**config.mk**
```make
export PLATFORM = ihp-sg13g2
export DESIGN_NAME = argmax_controller
export DESIGN_NICKNAME = d
export VERILOG_FILES = /design/src/rtl/argmax_pkg.sv /design/src/rtl/argmax_max_compare_unit.sv /design/src/rtl/argmax_controller.sv
export SDC_FILE = /design/constraint.sdc
export NUM_CORES = 1
export LEC_CHECK = 0
export ABC_AREA = 1
export BUFFER_PORTS_ARGS = -buffer_cell sg13g2_buf_1
export CAP_MARGIN = 20
export CELL_PAD_IN_SITES_DETAIL_PLACEMENT = 0
export CELL_PAD_IN_SITES_GLOBAL_PLACEMENT = 1
export CORE_ASPECT_RATIO = 2
export CORE_MARGIN = 22
export CORE_UTILIZATION = 46
export DETAILED_ROUTE_END_ITERATION = 7
export HOLD_SLACK_MARGIN = 0.06
export PLACE_DENSITY = 0.92
export SLEW_MARGIN = 20
export SYNTH_ARGS = -nofsm -noshare
export SYNTH_HDL_FRONTEND = slang
export SYNTH_SLANG_ARGS = --single-unit
export TNS_END_PERCENT = 10
```
**constraint.sdc**
```tcl
create_clock -name clk -period 3.5 [get_ports clk]
set_input_delay 0.175 -clock clk [delete_from_list [all_inputs] [get_ports clk]]
set_output_delay 0.175 -clock clk [all_outputs]
set_load 0.03 [all_outputs]
```
**src/rtl/argmax_pkg.sv**
```systemverilog
// Shared defaults and FSM state type for the argmax controller slice.
package argmax_pkg;
   localparam int DATA_W_DEF = 32;
   localparam int LEN_W_DEF  = 10;

   typedef enum logic [1:0] {
      IDLE = 2'd0,
      RUN  = 2'd1,
      DONE = 2'd2
   } state_t;
endpackage

```
**src/rtl/argmax_max_compare_unit.sv**
```systemverilog
// Running-maximum register with a signed strictly-greater comparator.
module max_compare_unit
   import argmax_pkg::*;
#(
   parameter int DATA_W = DATA_W_DEF
) (
   input  logic              clk,
   input  logic              reset,
   input  logic              load_first,
   input  logic              update_en,
   input  logic [DATA_W-1:0] in_data,
   output logic [DATA_W-1:0] max,
   output logic              is_greater
);

   logic [DATA_W-1:0] r_max;

   assign is_greater = $signed(in_data) > $signed(r_max);
   assign max        = r_max;

   always_ff @(posedge clk or negedge reset) begin
      if (!reset) begin
         r_max <= '0;
      end else if (load_first || (update_en && is_greater)) begin
         r_max <= in_data;
      end
   end

endmodule

```
**src/rtl/argmax_controller.sv**
```systemverilog
// Streams a vector of signed elements and reports the largest value and the
// index of its first occurrence.
module argmax_controller
   import argmax_pkg::*;
#(
   parameter int DATA_W = DATA_W_DEF,
   parameter int LEN_W  = LEN_W_DEF
) (
   input  logic              clk,
   input  logic              reset,
   input  logic              start,
   input  logic [LEN_W-1:0]  len,
   output logic              busy,
   input  logic [DATA_W-1:0] in_data,
   input  logic              in_valid,
   output logic              in_ready,
   output logic [DATA_W-1:0] res_max,
   output logic [LEN_W-1:0]  res_idx,
   output logic              res_valid,
   input  logic              res_ready,
   output logic              err
);

   state_t             r_state;
   logic [LEN_W-1:0]   r_len;
   logic [LEN_W-1:0]   r_cnt;
   logic [LEN_W-1:0]   r_idx;
   logic               r_busy;
   logic               r_in_ready;
   logic               r_res_valid;
   logic               r_err;

   logic               w_accept;
   logic               w_first;
   logic               w_update;
   logic               w_last;
   logic               w_is_greater;
   logic [DATA_W-1:0]  w_max;

   assign w_accept = in_valid && r_in_ready;
   assign w_first  = w_accept && (r_cnt == '0);
   assign w_update = w_accept && (r_cnt != '0);
   assign w_last   = (r_cnt == r_len - LEN_W'(1));

   max_compare_unit #(
      .DATA_W (DATA_W)
   ) u_cmp (
      .clk        (clk),
      .reset      (reset),
      .load_first (w_first),
      .update_en  (w_update),
      .in_data    (in_data),
      .max        (w_max),
      .is_greater (w_is_greater)
   );

   // Handshake outputs are registered alongside the state so they change on
   // the same edge as the transition that implies them.
   always_ff @(posedge clk or negedge reset) begin
      if (!reset) begin
         r_state     <= IDLE;
         r_len       <= '0;
         r_cnt       <= '0;
         r_idx       <= '0;
         r_busy      <= 1'b0;
         r_in_ready  <= 1'b0;
         r_res_valid <= 1'b0;
         r_err       <= 1'b0;
      end else begin
         r_err <= 1'b0;
         case (r_state)
            IDLE: begin
               if (start) begin
                  if (len != '0) begin
                     r_len      <= len;
                     r_cnt      <= '0;
                     r_state    <= RUN;
                     r_busy     <= 1'b1;
                     r_in_ready <= 1'b1;
                  end else begin
                     r_err <= 1'b1;
                  end
               end
            end
            RUN: begin
               if (w_accept) begin
                  r_cnt <= r_cnt + LEN_W'(1);
                  if (w_first) begin
                     r_idx <= '0;
                  end else if (w_is_greater) begin
                     r_idx <= r_cnt;
                  end
                  if (w_last) begin
                     r_state     <= DONE;
                     r_in_ready  <= 1'b0;
                     r_res_valid <= 1'b1;
                  end
               end
            end
            DONE: begin
               if (res_ready) begin
                  r_state     <= IDLE;
                  r_busy      <= 1'b0;
                  r_res_valid <= 1'b0;
               end
            end
            default: begin
               r_state     <= IDLE;
               r_busy      <= 1'b0;
               r_in_ready  <= 1'b0;
               r_res_valid <= 1'b0;
            end
         endcase
      end
   end

   assign busy      = r_busy;
   assign in_ready  = r_in_ready;
   assign res_valid = r_res_valid;
   assign err       = r_err;
   assign res_max   = w_max;
   assign res_idx   = r_idx;

endmodule

```
* Yosys cells after proc, flatten, opt, wreduce, memory -nomap -nowiden
Cells that the tools add are included.
** Operators by class
- Add/subtract/negate cells :: 2
- Multiply operators :: 0
- Div/mod/pow operators :: 0
- Magnitude comparators :: 1
- Equality and inequality tests :: 8
- Shift-type cells :: 0
- Mux-type cells :: 25
- Bitwise operators :: 3
- Reductions and logical operators :: 18
** Operators with widths (number)
- 10-bit 2-to-1 mux :: 5
- 32-bit > comparator :: 1
- 10-bit one-hot mux with 2 select lines :: 1
- 10-bit nonzero test :: 2
- 4-bit AND reduction :: 3
- 10-bit by 1-bit adder with 10-bit output, second input constant :: 1
- 10-bit == test :: 1
- 10-bit logical NOT :: 1
- 1-bit 2-to-1 mux :: 10
- 2-bit 2-to-1 mux :: 5
- 2-bit inequality test, second input constant :: 5
- 5-bit AND reduction :: 2
- 10-bit by 1-bit subtractor with 10-bit output, second input constant :: 1
- 1-bit one-hot mux with 3 select lines :: 3
- 2-bit one-hot mux with 3 select lines :: 1
- 3-bit AND reduction :: 2
- 1-bit logical AND :: 4
- 2-bit nonzero test :: 2
- 1-bit inverter :: 3
- 2-bit by 1-bit == test with 1-bit output, second input constant :: 1
- 2-bit == test, second input constant :: 1
- 2-bit logical NOT :: 1
- 1-bit logical OR :: 1
** Word-level totals
- Flip-flop bits (word level) :: 68
- Latch bits :: 0
- Memory bits (writable) :: 0
- Memory bits (read-only) :: 0
- Input port bits :: 47
- Output and inout bits :: 46
- Word-level logic and storage cells :: 66
- Memories kept :: 0

* Longest topological paths before layout
- Depth after elaboration :: 5
- Mapped depth :: 21
- Mapped depth without buffers :: 19

* Cells and area by module
A second synthesis with hierarchy kept.
** Second synthesis, totals
- Cell total of the unflattened synthesis :: 529
- Area total of the unflattened synthesis :: 7413.3 µm²
** Modules (own cells, without submodules)
- max_compare_unit :: times used 1, cells an instance 295, area an instance 4005.9 µm², seq. area each 1567.6 µm²
- argmax_controller :: times used 1, cells an instance 234, area an instance 3407.4 µm², seq. area each 1763.6 µm²

* Worst setup path before layout
Ideal clock, no wire load.
- Path type :: flip-flop to flip-flop
- Start :: register u_cmp.r_max[9] (netlist: u_cmp.max[9])
- End :: register u_cmp.r_max[3] (netlist: u_cmp.max[3])
- Library setup time :: 0.119 ns
- Data arrival time :: 1.354 ns
- Required time :: 3.381 ns
- Slack :: 2.027 ns
- Cell stages (with the launch flop) :: 20
- Clock period less this slack :: 1.473 ns
- Cells stage by stage :: dfrbpq_1 inv_2 nand2_1 o21ai_1 nor3_2 nand2_2 nor2_1 nand2_1 nand2_1 nand2_1 nand2_1 nand2_1 nand2_1 nand2_2 nand2_2 buf_8 nand2_2 buf_8 nand2_2 nand2_2
** Between the ends
- Word-level cells in the longest chain between the ends :: 3
** RTL lines
- start: declaration :: line argmax_max_compare_unit.sv:16 : logic [DATA_W-1:0] r_max;
- start signal: assignment :: line argmax_max_compare_unit.sv:25 : r_max <= in_data;
- 32-bit > comparator :: line argmax_max_compare_unit.sv:18 : assign is_greater = $signed(in_data) > $signed(r_max);
- 1-bit logical AND :: line argmax_max_compare_unit.sv:24 : end else if (load_first || (update_en && is_greater)) begin
- 1-bit logical OR :: line argmax_max_compare_unit.sv:24
No other way between the ends.
A chain may end at the register's enable or synchronous reset.

* Final worst setup path
- Start :: register u_cmp.r_max[4] (netlist: u_cmp.max[4])
- End :: register r_idx[4] (netlist: res_idx[4])
** Between the ends
- Word-level cells in the longest chain between the ends :: 3
** RTL lines
- 32-bit > comparator :: line argmax_max_compare_unit.sv:18
- 2-bit nonzero test (no source line)
- 3-bit AND reduction (no source line)
- end signal: assignment :: line argmax_controller.sv:91 : r_idx <= r_cnt;
- end: declaration :: line argmax_controller.sv:27 : logic [LEN_W-1:0] r_idx;
No other way between the ends.

==> impl_metrics.sql <==
INSERT INTO impl_metrics (metric_group, metric, value, unit) VALUES
('floorplan', 'initial_cell_density_of_the_core', '46.7', '%'),
('worst_setup_path', 'r2r-start', 'u_cmp.max[4]$_DFFE_PN0P_', ''),
('outcome', 'outcome', 'complete, but fails checks', ''),
('min_path', 'timing.hold.worst_path_depth', '3', ''),
('worst_setup_path', 'path_class', 'reg2reg', ''),
('synthesis', 'ys.warnings.count', '1', ''),
('synthesis', 'synth_area_per_cell', '14.4', 'µm²'),
('clock_tree', 'cts_resized', '0', ''),
('min_path', 'worst_hold_path_type', 'in2reg', ''),
('power_and_ir_drop', 'peakVddDrop', '5.05', 'mV'),
('sta', 'setup_viol_count_final', '0', ''),
('worst_setup_path', 'reg2reg_setup_slack', '1.42', 'ns'),
('clock_tree', 'cts_num_sinks', '68', ''),
('worst_setup_path', 'reg2reg_to', 'res_idx[4]$_DFFE_PN0P_', ''),
('worst_setup_path', 'crit_required', '3.67', 'ns'),
('sta', 'worst_pin_slew', '0.333', 'ns'),
('finish', 'area.growth.synth_to_final', '21.0', '%'),
('synthesis', 'instance_count_of_the_mapped_netlist', '514', ''),
('synthesis', 'synth_area', '7400', 'µm²'),
('route', 'postRouteAntennaNets', '0', ''),
('clock_tree', 'cts_made_buffers', '17', ''),
('finish', 'antenna_cells_inserted', '0', ''),
('global_route', 'grt_antenna_before_repair', '0', ''),
('floorplan', 'design.die.area', '29900', 'µm²'),
('sta', 'timing.clock.skew', '0.00930', 'ns'),
('worst_setup_path', 'start_kind', 'flop', ''),
('route', 'routed_wirelength', '16300', 'µm'),
('outcome', 'violations', 'fanout limit', ''),
('sta', 'report.final.slew_viol_count', '0', ''),
('worst_setup_path', 'crit_fanout', '8', ''),
('sta', 'finalSetupTns', '0', 'ns'),
('worst_setup_path', 'cp-end-kind', 'flop', ''),
('clock_tree', 'worst_setup_hold_path_clk_slew', '0.03', 'ns'),
('sta', 'fin_hold_ws', '0.0855', 'ns'),
('clock_tree', 'cts.htree.levels', '4', ''),
('placement', 'io_buffers', '92', ''),
('clock_tree', 'clockBufferDepth', '2', ''),
('sta', 'slew_headroom', '86.7', '%'),
('global_route', 'first_pass_grt_wire_length', '25300', 'µm'),
('synthesis', 'synth_sequential_area_ratio', '45.0', '%'),
('sta', 'fanout_violations', '1', ''),
('route', 'drtIter0Drc', '216', ''),
('global_route', 'number_of_global_route_vias_before_repair', '3667', ''),
('sta', 'fmax', '0.481', 'GHz'),
('job', 'maxCapViolCount', '0', ''),
('worst_setup_path', 'cp_data_arrival_time', '2.25', 'ns'),
('min_path', 'hold_path.startpoint', 'in_data[7]', ''),
('sta', 'hold_viol_final', '0', ''),
('route', 'first_pass_iters', '4', ''),
('finish', 'design.final.nets', '689', ''),
('route', 'detail_route.wl_per_cell', '25.0', 'µm'),
('clock_tree', 'cts_tree', 'done', ''),
('sta', 'period_minus_slack', '2.08', 'ns'),
('placement', 'hpwl', '13400', 'µm'),
('floorplan', 'top_level_ports', '93', ''),
('global_route', 'grt_overflow_total', '0', ''),
('placement', 'final_estimated_routing_congestion_in_global_placement', '0.559', ''),
('power_and_ir_drop', 'power_density', '437', 'nW/µm²'),
('route', 'routed_via_density', '5.82', ''),
('sta', 'rsz0062_at_grt', 'false', ''),
('min_path', 'min_to', 'u_cmp.max[7]$_DFFE_PN0P_', ''),
('synthesis', 'syn_nets', '561', ''),
('route', 'drc_errors', '0', ''),
('floorplan', 'die_x', '134', 'µm'),
('worst_setup_path', 'reg2regPathDepth', '20', ''),
('floorplan', 'num_tap_cells', '0', ''),
('floorplan', 'die_height', '223', 'µm'),
('floorplan', 'rows', '47', ''),
('power_and_ir_drop', 'p_leak', '479', 'nW'),
('synthesis', 'ys_types', '30', ''),
('clock_tree', 'worstSkewPairLatency', '0.30', 'ns'),
('synthesis', 'synth_seq_cells', '68', ''),
('finish', 'drive_gt1_share', '14.9', '%'),
('sta', 'min_period_over_period', '59.5', '%'),
('global_route', 'global_route_usage_over_all_layers', '7.63', '%'),
('floorplan', 'core_region_area', '15900', 'µm²'),
('clock_tree', 'clock_tree.root_cell', 'buf_8', ''),
('global_route', 'grt_start_max_net_pins', '17', ''),
('route', 'overall_via_count_from_detail_route', '3793', '');
[cells in the mapped netlist]
master	n	area, µm²
nand3_1	51	463
nand2b_2	1	14.5
a21oi_2	1	14.5
nand2b_1	8	72.6
and2_1	1	9.07
buf_1	5	36.3
dfrbpq_1	68	3330
nor3_1	13	118
buf_8	4	94.3
nor4_1	7	76.2
nor3_2	1	16.3
nand2_2	66	719
inv_1	56	305
o21ai_1	19	172
nor2b_1	15	136
a22oi_1	11	119
mux2_1	7	127
inv_2	4	29.0
nor2_2	7	76.2
buf_2	5	45.4
buf_4	2	29.0
a21oi_1	15	136
nor2_1	40	290
nand4_1	2	21.8
a221oi_1	3	43.5
and3_1	1	12.7
xor2_1	3	43.5
nand3b_1	4	50.8
nand2_1	78	566
xnor2_1	16	232
[area by class of cell]
cell class / count / area (µm²)
Inverter: 60 / 334
Fill cell: 921 / 6910
Clock inverter: 12 / 65.3
Timing Repair Buffer: 125 / 943
Multi-Input combinational cell: 370 / 3530
Sequential cell: 68 / 3330
Clock buffer: 17 / 749
[power breakdown]
part | switching (W) | internal, W | total [W]
sequential | 0.000219 | 0.00151 | 0.00173
clock | 0.000280 | 0.000693 | 0.000973
combinational | 0.000770 | 0.000440 | 0.00121
[per-stage QoR]
stage | std cells | power, W | setup slack [ns] | util [%] | cell area (µm²)
after global placement | 619 | 0.00291 | 1.47 | 50.9 | 8070
after global routing | 652 | 0.00412 | 1.18 | 56.5 | 8950
final | 652 | 0.00391 | 1.42 | 56.5 | 8950
after detailed placement | 619 | 0.00296 | 1.44 | 50.9 | 8070
after floorplan | 514 | 0.00261 | 2.03 | - | 7400
after CTS | 652 | 0.00394 | 1.44 | 56.5 | 8950
[critical path, stage by stage (launching register included)]
cell      delay [ns]
dfrbpq_1        0.20
inv_1           0.05
nand2_1         0.05
o21ai_1         0.05
nor3_1          0.24
nand2_1         0.10
nand2_1         0.08
nand2_1         0.07
nand2_1         0.05
nand2_1         0.05
nand2_1         0.05
nand2_1         0.05
nand2_1         0.05
nand2_2         0.05
nand2_2         0.08
buf_1           0.14
buf_1           0.18
nand2_1         0.14
buf_1           0.17
nand2_1         0.05
nand2_1         0.05
[cell families (layout without fill, tap and decap cells)]
group                     after synthesis  in the layout  synth area share (%)
and+or+nand+nor                       295            295                  35.7
AOI/OAI and AO/OA                      49             49                  6.56
muxes                                   7              7                  1.72
xor gates and xnor gates               19             19                  3.73
buffers and inverters                  76            214                  7.28
DFF                                    68             68                  45.0
[layer usage]
metal,track usage (%),wire length [µm],part of all wire [%]
Metal2,21.1,8630,53
Metal3,10.4,6500,40
Metal4,0.201,1110,6.8
Metal5,0,53,0.33
[worst max path at each step]
stage / from / to / slack [ns] / cells past startpoint
after global routing: u_cmp.max[4]$_DFFE_PN0P_ / res_idx[4]$_DFFE_PN0P_ / 1.18 / 20
after global placement: in_data[28] / u_cmp.max[19]$_DFFE_PN0P_ / 1.47 / 16
after detailed placement: in_data[30] / u_cmp.max[3]$_DFFE_PN0P_ / 1.44 / 16
final: u_cmp.max[4]$_DFFE_PN0P_ / res_idx[4]$_DFFE_PN0P_ / 1.42 / 20
after CTS: u_cmp.max[4]$_DFFE_PN0P_ / res_idx[4]$_DFFE_PN0P_ / 1.44 / 20
after floorplan: u_cmp.max[9]$_DFFE_PN0P_ / u_cmp.max[3]$_DFFE_PN0P_ / 2.03 / 19
[flip-flops by register name, indices dropped and copies added, names as in the netlist]
signal / count
u_cmp.max: 32
r_cnt: 10
r_len: 10
res_idx: 10
r_state: 2
busy: 1
err: 1
in_ready: 1
res_valid: 1
[placed cells by master (no fill, tap or decap), types with 7 or more instances in the layout]
cell and count:
nor2_2 7, o21ai_1 19, nor4_1 7, inv_1 68, nand2_1 78, nand2_2 66, xnor2_1 16, nor2b_1 15
a22oi_1 11, mux2_1 7, nor3_1 13, buf_16 16, dfrbpq_1 68, nor2_1 40, nand3_1 51, buf_1 121
a21oi_1 15, nand2b_1 8
[repair_timing]
item | 4_1_cts | 5_1_grt
endpoints found under the hold margin | 4 | 0
setup buffers | 0 | 0
hold buffers | 4 | 0
(Power assumes the default switching activity.)
